### src/rtl/fifo_uart_tx.sv
// UART transmitter draining a show-ahead FIFO read port: start, LSB-first data, stop.
// Define PARITY_EN to add PAR_EN/PAR_TYP ports and an optional parity bit per frame.
module fifo_uart_tx #(
    parameter int Data_Width     = 8,
    parameter int Prescale_Width = 6
) (
    input  logic                      CLK,
    input  logic                      RST,
    input  logic                      FIFO_Empty,
    input  logic [Data_Width-1:0]     FIFO_Data,
    input  logic [Prescale_Width-1:0] PRESCALE,
`ifdef PARITY_EN
    input  logic                      PAR_EN,
    input  logic                      PAR_TYP,
`endif
    output logic                      R_INC,
    output logic                      TX_OUT,
    output logic                      Busy
);

    localparam int BitCntWidth = (Data_Width > 2) ? $clog2(Data_Width) : 1;

`ifdef PARITY_EN
    typedef enum logic [2:0] {IDLE, START, DATA, PARITY, STOP} state_t;
`else
    typedef enum logic [2:0] {IDLE, START, DATA, STOP} state_t;
`endif

    state_t                    state_reg;
    logic [Prescale_Width-1:0] presc_cnt_reg;
    logic [Prescale_Width-1:0] p_reg;
    logic [BitCntWidth-1:0]    bit_cnt_reg;
    logic [Data_Width-1:0]     shift_reg;
    logic                      tx_reg;
    logic                      busy_reg;
`ifdef PARITY_EN
    logic                      par_en_reg;
    logic                      par_bit_reg;
`endif

    logic                      bit_end;
    logic                      last_data_bit;
    logic [Data_Width-1:0]     shift_next;

    assign bit_end       = (presc_cnt_reg == p_reg - Prescale_Width'(1));
    assign last_data_bit = (bit_cnt_reg == BitCntWidth'(Data_Width - 1));
    assign shift_next    = shift_reg >> 1;

    // Pop in idle, or on the final stop cycle so the next start bit follows with no gap.
    assign R_INC  = !RST && !FIFO_Empty &&
                    ((state_reg == IDLE) || ((state_reg == STOP) && bit_end));
    assign TX_OUT = tx_reg;
    assign Busy   = busy_reg;

    always_ff @(posedge CLK) begin
        if (RST) begin
            state_reg     <= IDLE;
            presc_cnt_reg <= '0;
            p_reg         <= Prescale_Width'(1);
            bit_cnt_reg   <= '0;
            shift_reg     <= '0;
            tx_reg        <= 1'b1;
            busy_reg      <= 1'b0;
`ifdef PARITY_EN
            par_en_reg    <= 1'b0;
            par_bit_reg   <= 1'b0;
`endif
        end else if (R_INC) begin
            // Everything the frame needs is captured here; later input changes are ignored.
            shift_reg     <= FIFO_Data;
            p_reg         <= (PRESCALE == '0) ? Prescale_Width'(1) : PRESCALE;
`ifdef PARITY_EN
            par_en_reg    <= PAR_EN;
            par_bit_reg   <= (^FIFO_Data) ^ PAR_TYP;
`endif
            presc_cnt_reg <= '0;
            state_reg     <= START;
            tx_reg        <= 1'b0;
            busy_reg      <= 1'b1;
        end else begin
            case (state_reg)
                IDLE: begin
                    tx_reg   <= 1'b1;
                    busy_reg <= 1'b0;
                end
                START: begin
                    if (bit_end) begin
                        presc_cnt_reg <= '0;
                        bit_cnt_reg   <= '0;
                        state_reg     <= DATA;
                        tx_reg        <= shift_reg[0];
                    end else begin
                        presc_cnt_reg <= presc_cnt_reg + Prescale_Width'(1);
                    end
                end
                DATA: begin
                    if (bit_end) begin
                        presc_cnt_reg <= '0;
                        if (last_data_bit) begin
`ifdef PARITY_EN
                            if (par_en_reg) begin
                                state_reg <= PARITY;
                                tx_reg    <= par_bit_reg;
                            end else begin
                                state_reg <= STOP;
                                tx_reg    <= 1'b1;
                            end
`else
                            state_reg <= STOP;
                            tx_reg    <= 1'b1;
`endif
                        end else begin
                            bit_cnt_reg <= bit_cnt_reg + BitCntWidth'(1);
                            shift_reg   <= shift_next;
                            tx_reg      <= shift_next[0];
                        end
                    end else begin
                        presc_cnt_reg <= presc_cnt_reg + Prescale_Width'(1);
                    end
                end
`ifdef PARITY_EN
                PARITY: begin
                    if (bit_end) begin
                        presc_cnt_reg <= '0;
                        state_reg     <= STOP;
                        tx_reg        <= 1'b1;
                    end else begin
                        presc_cnt_reg <= presc_cnt_reg + Prescale_Width'(1);
                    end
                end
`endif
                STOP: begin
                    // Reaching here at bit_end means no pop was taken this cycle.
                    if (bit_end) begin
                        presc_cnt_reg <= '0;
                        state_reg     <= IDLE;
                        tx_reg        <= 1'b1;
                        busy_reg      <= 1'b0;
                    end else begin
                        presc_cnt_reg <= presc_cnt_reg + Prescale_Width'(1);
                    end
                end
                default: begin
                    state_reg <= IDLE;
                    tx_reg    <= 1'b1;
                    busy_reg  <= 1'b0;
                end
            endcase
        end
    end

endmodule

### config.mk
export PLATFORM = asap7
export DESIGN_NAME = fifo_uart_tx
export DESIGN_NICKNAME = d
export VERILOG_FILES = /design/src/rtl/fifo_uart_tx.sv
export SDC_FILE = /design/constraint.sdc
export NUM_CORES = 1
export LEC_CHECK = 0
export BUFFER_PORTS_ARGS = -buffer_cell BUFx2_ASAP7_75t_R
export CAP_MARGIN = 10
export CORE_MARGIN = 1
export CORE_UTILIZATION = 46
export CORNER = BC
export CTS_BUF_LIST = BUFx4_ASAP7_75t_R
export DETAILED_ROUTE_END_ITERATION = 10
export PLACE_DENSITY = 0.78
export SLEW_MARGIN = 20
export SYNTH_ARGS = -nofsm -noshare
export SYNTH_HDL_FRONTEND = slang
export SYNTH_SLANG_ARGS = --single-unit
### constraint.sdc
# times in ps, capacitances in fF
create_clock -name CLK -period 380 [get_ports CLK]
set_input_delay 114 -clock CLK [delete_from_list [all_inputs] [get_ports CLK]]
set_output_delay 114 -clock CLK [all_outputs]
set_load 5 [all_outputs]
==> metrics.yaml, run 1 <==
dpl.hpwl_um: 281.4
synthCells: 180
synth_top_area_share_pct: 34.09
grt_pass1_vias: 1499
placed_cells: 240
syn_avg_cell_area_um2: 0.1283
clock-root-buffer: "BUFx4"
crit_slowest_cell: "DFFHQNx1"
clk_pin_slew_ps: 23
syn2layout_area_growth_pct: 11.68
synth-seq-area-share_pct: 34.09
synth_top_cells_by_count: "DFFHQNx1, INVx1, NAND2x1, OA21x2"
routed_wl_um: 378
fin_area_um2: 25.79
clk_latency_ps: 44
yosysUniqueCellTypes: 34
route.m3.wl_um: 178
die-area_um2: 82.54
path_class: "reg -> out"
detail_route.first_pass.iterations: 3
post_drt_wl_per_cell_um: 1.530
layout-drive-gt1-share_pct: 41.62
drc: 0
p_leak_nw: 16.15
netlist_area_um2: 23.10
cap_violations: 0
h-tree-depth: 1
io_pins: 20
start_util_pct: 48.74
place_area_um2: 25.09
cts.sinks: 27
synth_nets: 197
crit_chain: "XNOR2x1 -> OR5x1 -> OA211x2 -> OA31x2 -> OR2x6 -> INVx3 -> BUFx2"
worst_pin_slew_ps: 73.57
netlist.top_cell.by_area: "DFFHQNx1"
io_buffers: 19
dr_total_vias: 1664
fmax_mhz: 2684
fillers: 253
seq_area_um2: 7.888
cpPeakStageDelay_ps: 49
postCtsHoldBufs: 0
grt_max_degree: 18
fin_crit_ps: 372.6
vias_per_cell: 6.737
ys_ff_latch: 27
finalHoldViolations: 0
p_per_area_nw_per_um2: 12030
gp_congestion: 0.5124
die_h_um: 9.085
grtUsageTotal_pct: 5.979
peakVddDrop_uv: 3089
synth_warnings: 1
outcome: "completed"
wl_m2_um: 155
fin_skew_ps: 4.337
min_path_type: "reg -> reg"
period_share_pct: 98.05
setup_viol: 0
nNetsFinal: 215
diodes: 0
globalRoute.totalOverflow: 0
synth-main-ff-cell: "DFFHQNx1"
async_flop_share_pct: 0
die_x_um: 9.085
start_kind: "flop"
wl_m4_um: 33
multi_input_area_um2: 13.25
ant_nets: 0
slew_headroom_pct: 77.01
arrival_ps: 259
largest_register_ffs: 8
drtIter0Drc: 33
cts_tree: "built"
cp_max_fo: 11
synth.most_common_cell: "DFFHQNx1"
rows: 25
rsz0062_at_grt: "false"
synth_area_leaders: "DFFHQNx1, OA21x2, OA211x2"
critPathCaptureType: "primary output"
final_cells: 247
core_area_um2: 47.39
finalSetupTns_ps: 0
grt_pass1_wl_um: 616
numCtsBuffers: 3
cp.required_ps: 266
cts.path.max_buffers: 2
maxSlewViolCount: 0
## where the power goes
group | switching (mW) | total [mW] | internal, mW
combinational | 0.0562 | 0.111 | 0.0544
sequential | 0.0146 | 0.140 | 0.126
clock | 0.0372 | 0.0591 | 0.0219
## placed cells by master, fill, tap and decap left out, types with 2 or more instances in the layout
cell	count
AND2x2	5
AND3x1	7
AO21x1	3
AO32x1	8
AOI211x1	2
AOI21x1	3
BUFx2	19
BUFx3	5
BUFx4	3
DFFHQNx1	26
INVx1	20
NAND2x1	13
NAND3x1	3
NOR2x1	3
OA211x2	11
OA21x2	13
OAI21x1	5
OAI22x1	3
OR2x2	11
OR2x4	2
OR3x1	9
OR4x1	4
XNOR2x2	4
XOR2x2	2
## worst paths after layout
check | slack, ps | endpoint | from | depth (start not counted)
max | 7 | R_INC | p_reg[3]$_SDFFE_PP0P_ | 7
min | 51 | shift_reg[0]$_SDFFE_PP0P_ | shift_reg[0]$_SDFFE_PP0P_ | 2
max reg2reg | 132 | shift_reg[2]$_SDFFE_PP0P_ | presc_cnt_reg[3]$_SDFFE_PP0P_ | 6
min reg2reg | 51 | shift_reg[0]$_SDFFE_PP0P_ | shift_reg[0]$_SDFFE_PP0P_ | 2
## layer usage
layer / track usage (%) / part of all wire, %
M2: 13.76 / 41
M3: 11.13 / 47
M4: 3.051 / 8.7
M5: 1.190 / 2.4
M6: 0 / 0
M7: 0 / 0
## worst max-delay path, delay by kind of cell, from the launching register on
kind / cells / cell delay (ps)
AO/OA/AOI/OAI: 2 / 54
XOR/XNOR: 1 / 24
buffers and inverters: 2 / 34
flip-flops: 1 / 49
AND/OR/NAND/NOR: 2 / 55
## logic make-up after synthesis
logic type,Yosys count,share of synthesized area (%)
AND/OR/NAND/NOR,64,26.96
AO/OA/AOI/OAI,50,25.51
buffers and inverters,32,8.523
flip-flops,27,34.09
XOR/XNOR,7,4.924
## layout make-up
| class | count | area share, % |
|---|---|---|
| clock buffer | 3 | 1.187 |
| timing repair buffer | 24 | 7.066 |
| tap | 50 | 5.653 |
| sequential | 27 | 30.58 |
| inverter | 21 | 3.674 |
| multi-input combinational | 121 | 51.38 |
| clock inverter | 1 | 0.4522 |
## per-stage QoR
| step | setup slack (ps) | utilization, % | hold slack (ps) | total power, mW |
|---|---|---|---|---|
| floorplan | 48.82 | - | 46.70 | 0.2434 |
| global placement | 39.57 | 52.95 | 50.09 | 0.2519 |
| detailed placement | 37.31 | 52.95 | 50.10 | 0.2520 |
| CTS | 6.688 | 54.25 | 51.09 | 0.3111 |
| global route | 0.4471 | 54.43 | 52.73 | 0.3192 |
| finish | 7.403 | 54.43 | 51.01 | 0.3102 |
## what timing repair did
item	4_1_cts	5_1_grt
gates resized for setup	1	0
setup endpoints to repair	1	1
pin swaps	1	1
endpoints found under the hold margin	0	0
setup buffers	2	1
Power figures use the tool's default switching activity.
==> run 2: changes to the inputs <==
--- a/config.mk
+++ b/config.mk
@@ -10,7 +10,7 @@
 export CORE_MARGIN = 1
 export CORE_UTILIZATION = 46
 export CORNER = BC
-export CTS_BUF_LIST = BUFx4_ASAP7_75t_R
+export CTS_BUF_LIST = BUFx8_ASAP7_75t_R BUFx16f_ASAP7_75t_R
 export DETAILED_ROUTE_END_ITERATION = 10
 export PLACE_DENSITY = 0.78
 export SLEW_MARGIN = 20
==> run 2 against run 1 <==
  * Core utilization grew 0.49 points
  * Register-to-register slack is essentially flat
  * Critical path depth is the same
  * Wire length grew 0.26%
  * Worst hold slack lost 0.38 ps
  * Critical endpoint unchanged
  * Combinational power is essentially flat
  * Largest power group unchanged
  * Clock skew shrank 1.8 ps
  * Clock power grew 30%
  * Total power grew 6.0%
==> metrics.yaml, run 2 (synthesis gave the netlist of run 1 again) <==
fin_crit_ps: 372.6  # about the same
post_drt_wl_per_cell_um: 1.534  # was 1.530 µm
placed_cells: 240  # unchanged
start_util_pct: 48.74  # unchanged
seq_area_um2: 7.902  # was 7.888 µm²
syn2layout_area_growth_pct: 12.69  # was 11.68%
crit_slowest_cell: "DFFHQNx1"  # unchanged
peakVddDrop_uv: 2770  # was 3089 µV
die-area_um2: 82.54  # unchanged
diodes: 0  # unchanged
maxSlewViolCount: 0  # unchanged
grtUsageTotal_pct: 5.963  # was 5.979%
p_leak_nw: 16.40  # was 16.15 nW
cap_violations: 0  # unchanged
fmax_mhz: 2684  # about the same
cpPeakStageDelay_ps: 47  # was 49 ps
drtIter0Drc: 38  # was 33
clk_pin_slew_ps: 15  # was 23 ps
arrival_ps: 259  # about the same
gp_congestion: 0.5124  # unchanged
layout-drive-gt1-share_pct: 42.13  # was 41.62%
multi_input_area_um2: 13.25  # unchanged
utilization_pct: 54.92  # was 54.43%
cts_tree: "built"  # unchanged
detail_route.first_pass.iterations: 2  # was 3
nNetsFinal: 215  # unchanged
clk_latency_ps: 36  # was 44 ps
crit_chain: "XNOR2x1 -> OR5x1 -> OA211x2 -> OA31x2 -> OR2x6 -> INVx3 -> BUFx2"  # unchanged
io_pins: 20  # unchanged
min_path_type: "reg -> reg"  # unchanged
cp.required_ps: 266  # about the same
globalRoute.totalOverflow: 0  # unchanged
core_area_um2: 47.39  # unchanged
finalSetupTns_ps: 0  # unchanged
finalHoldViolations: 0  # unchanged
grt_max_degree: 18  # unchanged
p_per_area_nw_per_um2: 12640  # was 12,030 nW/µm²
period_share_pct: 98.06  # was 98.05%
drc: 0  # unchanged
vias_per_cell: 6.579  # was 6.737
dr_total_vias: 1625  # was 1,664
postCtsHoldBufs: 0  # unchanged
path_class: "reg -> out"  # unchanged
ant_nets: 0  # unchanged
critPathCaptureType: "primary output"  # unchanged
outcome: "completed"  # unchanged
setup_viol: 0  # unchanged
numCtsBuffers: 3  # unchanged
worst_pin_slew_ps: 74.46  # was 73.57 ps
rsz0062_at_grt: "false"  # unchanged
final_cells: 247  # unchanged
largest_register_ffs: 8  # unchanged
fin_skew_ps: 2.508  # was 4.337 ps
die_h_um: 9.085  # unchanged
start_kind: "flop"  # unchanged
die_x_um: 9.085  # unchanged
h-tree-depth: 1  # unchanged
cts.path.max_buffers: 2  # unchanged
final_cell_mix: "DFFHQNx1, INVx1, BUFx2"  # unchanged
slew_headroom_pct: 76.73  # was 77.01%
clock-root-buffer: "BUFx8"  # was BUFx4
routed_wl_um: 379  # was 378 µm
rows: 25  # unchanged
io_buffers: 19  # unchanged
grt_pass1_wl_um: 612  # was 616 µm
cts.sinks: 27  # unchanged
p_total_mw: 0.3289  # was 0.3102 mW
fillers: 251  # was 253
cp_max_fo: 11  # unchanged
grt_pass1_vias: 1485  # was 1,499
final_common_cell: "DFFHQNx1"  # unchanged
dpl.hpwl_um: 281.4  # unchanged
run 2: worst max-delay path, delay by kind of cell (launching register included):
kind	cells	cell delay, ps
compound gates	2	58
xor+xnor	1	24
buf+inv	2	34
flops	1	47
simple gates	2	56
run 2: worst paths after layout:
kind                                           startpoint                   endpoint  slack, ps  cells after the start
worst max-delay path                p_reg[3]$_SDFFE_PP0P_                      R_INC          7                      7
worst max register to register      p_reg[3]$_SDFFE_PP0P_  shift_reg[7]$_SDFFE_PP0P_        130                      6
worst min-delay path            shift_reg[2]$_SDFFE_PP0P_  shift_reg[2]$_SDFFE_PP0P_         51                      2
worst min register to register  shift_reg[2]$_SDFFE_PP0P_  shift_reg[2]$_SDFFE_PP0P_         51                      2
run 2: cell type report:
type / instances / area share (%)
clock inverters: 1 / 0.4482
well taps: 50 / 5.602
flip-flops and latches: 27 / 30.36
inverters: 21 / 3.641
multi-input cells: 121 / 50.92
repair buffers: 24 / 7.003
clock buffers: 3 / 2.017
run 2: what timing repair did:
| item | 4_1_cts | 5_1_grt |
|---|---|---|
| setup buffers | 1 | 2 |
| gates resized for setup | 1 | 1 |
| pin swaps | 0 | 1 |
| endpoints found under the setup margin | 1 | 1 |
run 2: metrics by stage:
stage,area [µm²],setup WS (ps),hold slack (ps)
after floorplan,23.09,48.82,46.70
after global placement,25.09,39.57,50.09
after detailed placement,25.09,37.31,50.10
after CTS,25.84,0.2403,50.79
after global routing,26.03,1.836,52.04
final,26.03,7.361,50.63
run 2: layer usage:
layer	up-vias	routed length [µm]	global-route usage, %
M7	-	0	0
M6	0	0	0
M5	0	8	1.190
M4	11	34	3.051
M3	69	180	11.09
M2	881	155	13.73
M1	664	-	-
run 2: report_power, final:
part / leakage (nW) / switching [mW] / internal [mW] / total, mW
Combinational: 11.4 / 0.0562 / 0.0544 / 0.111
Clock: 0.554 / 0.0384 / 0.0386 / 0.0770
Sequential: 4.41 / 0.0146 / 0.127 / 0.141
Total: 16.4 / 0.109 / 0.220 / 0.329
==> run 3: changes to the inputs <==
--- a/config.mk
+++ b/config.mk
@@ -8,11 +8,11 @@
 export BUFFER_PORTS_ARGS = -buffer_cell BUFx2_ASAP7_75t_R
 export CAP_MARGIN = 10
 export CORE_MARGIN = 1
-export CORE_UTILIZATION = 46
+export CORE_UTILIZATION = 40
 export CORNER = BC
 export CTS_BUF_LIST = BUFx8_ASAP7_75t_R BUFx16f_ASAP7_75t_R
 export DETAILED_ROUTE_END_ITERATION = 10
-export PLACE_DENSITY = 0.78
+export PLACE_DENSITY = 0.71
 export SLEW_MARGIN = 20
 export SYNTH_ARGS = -nofsm -noshare
 export SYNTH_HDL_FRONTEND = slang
==> run 3 against run 2 <==
  * Clock power is essentially flat
  * Total power hardly changed
  * Count of clock-buffer cells in the layout did not move
  * Die area rose by 12%
  * Via count down 1.1%
  * Final cell count rose by 1.2%
  * First-iteration DRC count grew 32%
  * Sequential cell count is the same
  * Critical path depth did not move
  * Sequential power is essentially flat
  * Fmax rose by 1.4%
  * Global-route usage shrank 0.22 points
  * Critical endpoint unchanged
==> metrics.yaml, run 3 (synthesis gave the netlist of run 1 again) <==
cp.required_ps: 266  # about the same
fillers: 272  # was 251
wl_m2_um: 159  # was 155 µm
postCtsHoldBufs: 0  # unchanged
globalRoute.totalOverflow: 0  # unchanged
final_common_cell: "DFFHQNx1"  # unchanged
p_leak_nw: 16.18  # was 16.40 nW
syn2layout_area_growth_pct: 12.69  # unchanged
route.m3.wl_um: 182  # was 180 µm
routed_wl_um: 391  # was 379 µm
cap_violations: 0  # unchanged
peakVddDrop_uv: 3292  # was 2770 µV
finalSetupTns_ps: 0  # unchanged
crit_slowest_cell: "DFFHQNx1"  # unchanged
grt_pass1_wl_um: 661  # was 612 µm
critPathCaptureType: "primary output"  # unchanged
cts_tree: "built"  # unchanged
grtUsageTotal_pct: 5.741  # was 5.963%
path_class: "reg -> out"  # unchanged
vias_per_cell: 6.428  # was 6.579
fin_skew_ps: 3.362  # was 2.508 ps
finalHoldViolations: 0  # unchanged
io_pins: 20  # unchanged
period_share_pct: 96.71  # was 98.06%
setup_viol: 0  # unchanged
clock-root-buffer: "BUFx8"  # unchanged
clk_latency_ps: 37  # was 36 ps
drc: 0  # unchanged
dpl.hpwl_um: 299.9  # was 281.4 µm
worst_pin_slew_ps: 73.68  # was 74.46 ps
cts.path.max_buffers: 2  # unchanged
grt_pass1_vias: 1502  # was 1,485
clk_pin_slew_ps: 17  # was 15 ps
crit_chain: "XNOR2x1 -> OR5x1 -> OA211x2 -> OA31x2 -> OR2x6 -> INVx3 -> BUFx2"  # unchanged
cpPeakStageDelay_ps: 48  # was 47 ps
outcome: "completed"  # unchanged
io_buffers: 19  # unchanged
gp_congestion: 0.5134  # was 0.5124
fmax_mhz: 2721  # was 2684 MHz
rsz0062_at_grt: "false"  # unchanged
wl_m4_um: 38  # was 34 µm
layout-drive-gt1-share_pct: 40.82  # was 42.13%
die_h_um: 9.598  # was 9.085 µm
slew_headroom_pct: 76.98  # was 76.73%
diodes: 0  # unchanged
whs_ps: 50.11  # was 50.63 ps
r2r_slack_ps: 131  # was 130 ps
start_util_pct: 41.91  # was 48.74%
fin_crit_ps: 367.5  # was 372.6 ps
h-tree-depth: 1  # unchanged
post_drt_wl_per_cell_um: 1.564  # was 1.534 µm
cts.sinks: 27  # unchanged
start_kind: "flop"  # unchanged
detail_route.first_pass.iterations: 3  # was 2
grt_max_degree: 18  # unchanged
top_layer: "M5"  # unchanged
p_per_area_nw_per_um2: 12630  # was 12,640 nW/µm²
maxSlewViolCount: 0  # unchanged
min_path_type: "reg -> reg"  # unchanged
core_area_um2: 55.11  # was 47.39 µm²
arrival_ps: 254  # was 259 ps
numCtsBuffers: 3  # unchanged
cts_resized: 0  # was 1
dr_total_vias: 1607  # was 1,625
die_x_um: 9.598  # was 9.085 µm
die-area_um2: 92.12  # was 82.54 µm²
nNetsFinal: 214  # was 215
drtIter0Drc: 50  # was 38
cp_max_fo: 11  # unchanged
rows: 27  # was 25
ant_nets: 0  # unchanged
final_cell_mix: "DFFHQNx1, INVx1, BUFx2"  # unchanged
largest_register_ffs: 8  # unchanged
run 3: layer usage:
layer  global-route usage [%]  up-vias
M6                          0        0
M4                      2.646       14
M5                      1.667        0
M2                      12.84      857
M7                          0        -
M1                          -      663
M3                      10.92       73
run 3: final timing paths:
kind	cells after the start	to	from
setup / recovery	7	R_INC	p_reg[3]$_SDFFE_PP0P_
hold / removal	2	p_reg[5]$_SDFFE_PP0P_	p_reg[5]$_SDFFE_PP0P_
setup reg to reg	6	shift_reg[2]$_SDFFE_PP0P_	p_reg[3]$_SDFFE_PP0P_
hold reg to reg	2	p_reg[5]$_SDFFE_PP0P_	p_reg[5]$_SDFFE_PP0P_
run 3: what timing repair did:
item,CTS,global route
endpoints found under the setup margin,1,0
setup buffers,2,0
endpoints found under the hold margin,0,0
run 3: through the flow:
stage / setup slack, ps / power, mW / utilization, % / area, µm² / std cells
2_1_floorplan: 48.82 / 0.2434 / - / 23.09 / 180
3_3_place_gp: 38.80 / 0.2522 / 45.74 / 25.21 / 244
3_5_place_dp: 36.65 / 0.2530 / 45.74 / 25.21 / 244
4_1_cts: 13.04 / 0.3306 / 47.22 / 26.03 / 250
5_1_grt: 5.538 / 0.3394 / 47.22 / 26.03 / 250
6_report: 12.50 / 0.3286 / 47.22 / 26.03 / 250
run 3: layout make-up:
type / instances / area [µm²] / area share [%]
Clock inverter: 1 / 0.1166 / 0.4482
Inverter: 21 / 0.9477 / 3.641
Sequential cell: 27 / 7.873 / 30.25
Clock buffer: 3 / 0.5249 / 2.017
Timing Repair Buffer: 23 / 1.735 / 6.667
Multi-Input combinational cell: 121 / 13.25 / 50.92
Tap cell: 54 / 1.575 / 6.050
run 3: worst max-delay path, delay by kind of cell (launching register included):
kind                      cells  cell delay [ps]
AOI/OAI and AO/OA             2               54
xor gates and xnor gates      1               25
buffers and inverters         2               34
DFF                           1               48
and+or+nand+nor               2               55
run 3: report_power, final:
group          internal [mW]  switching (mW)
registers              0.126          0.0142
clock network         0.0386          0.0382
logic                 0.0544          0.0568
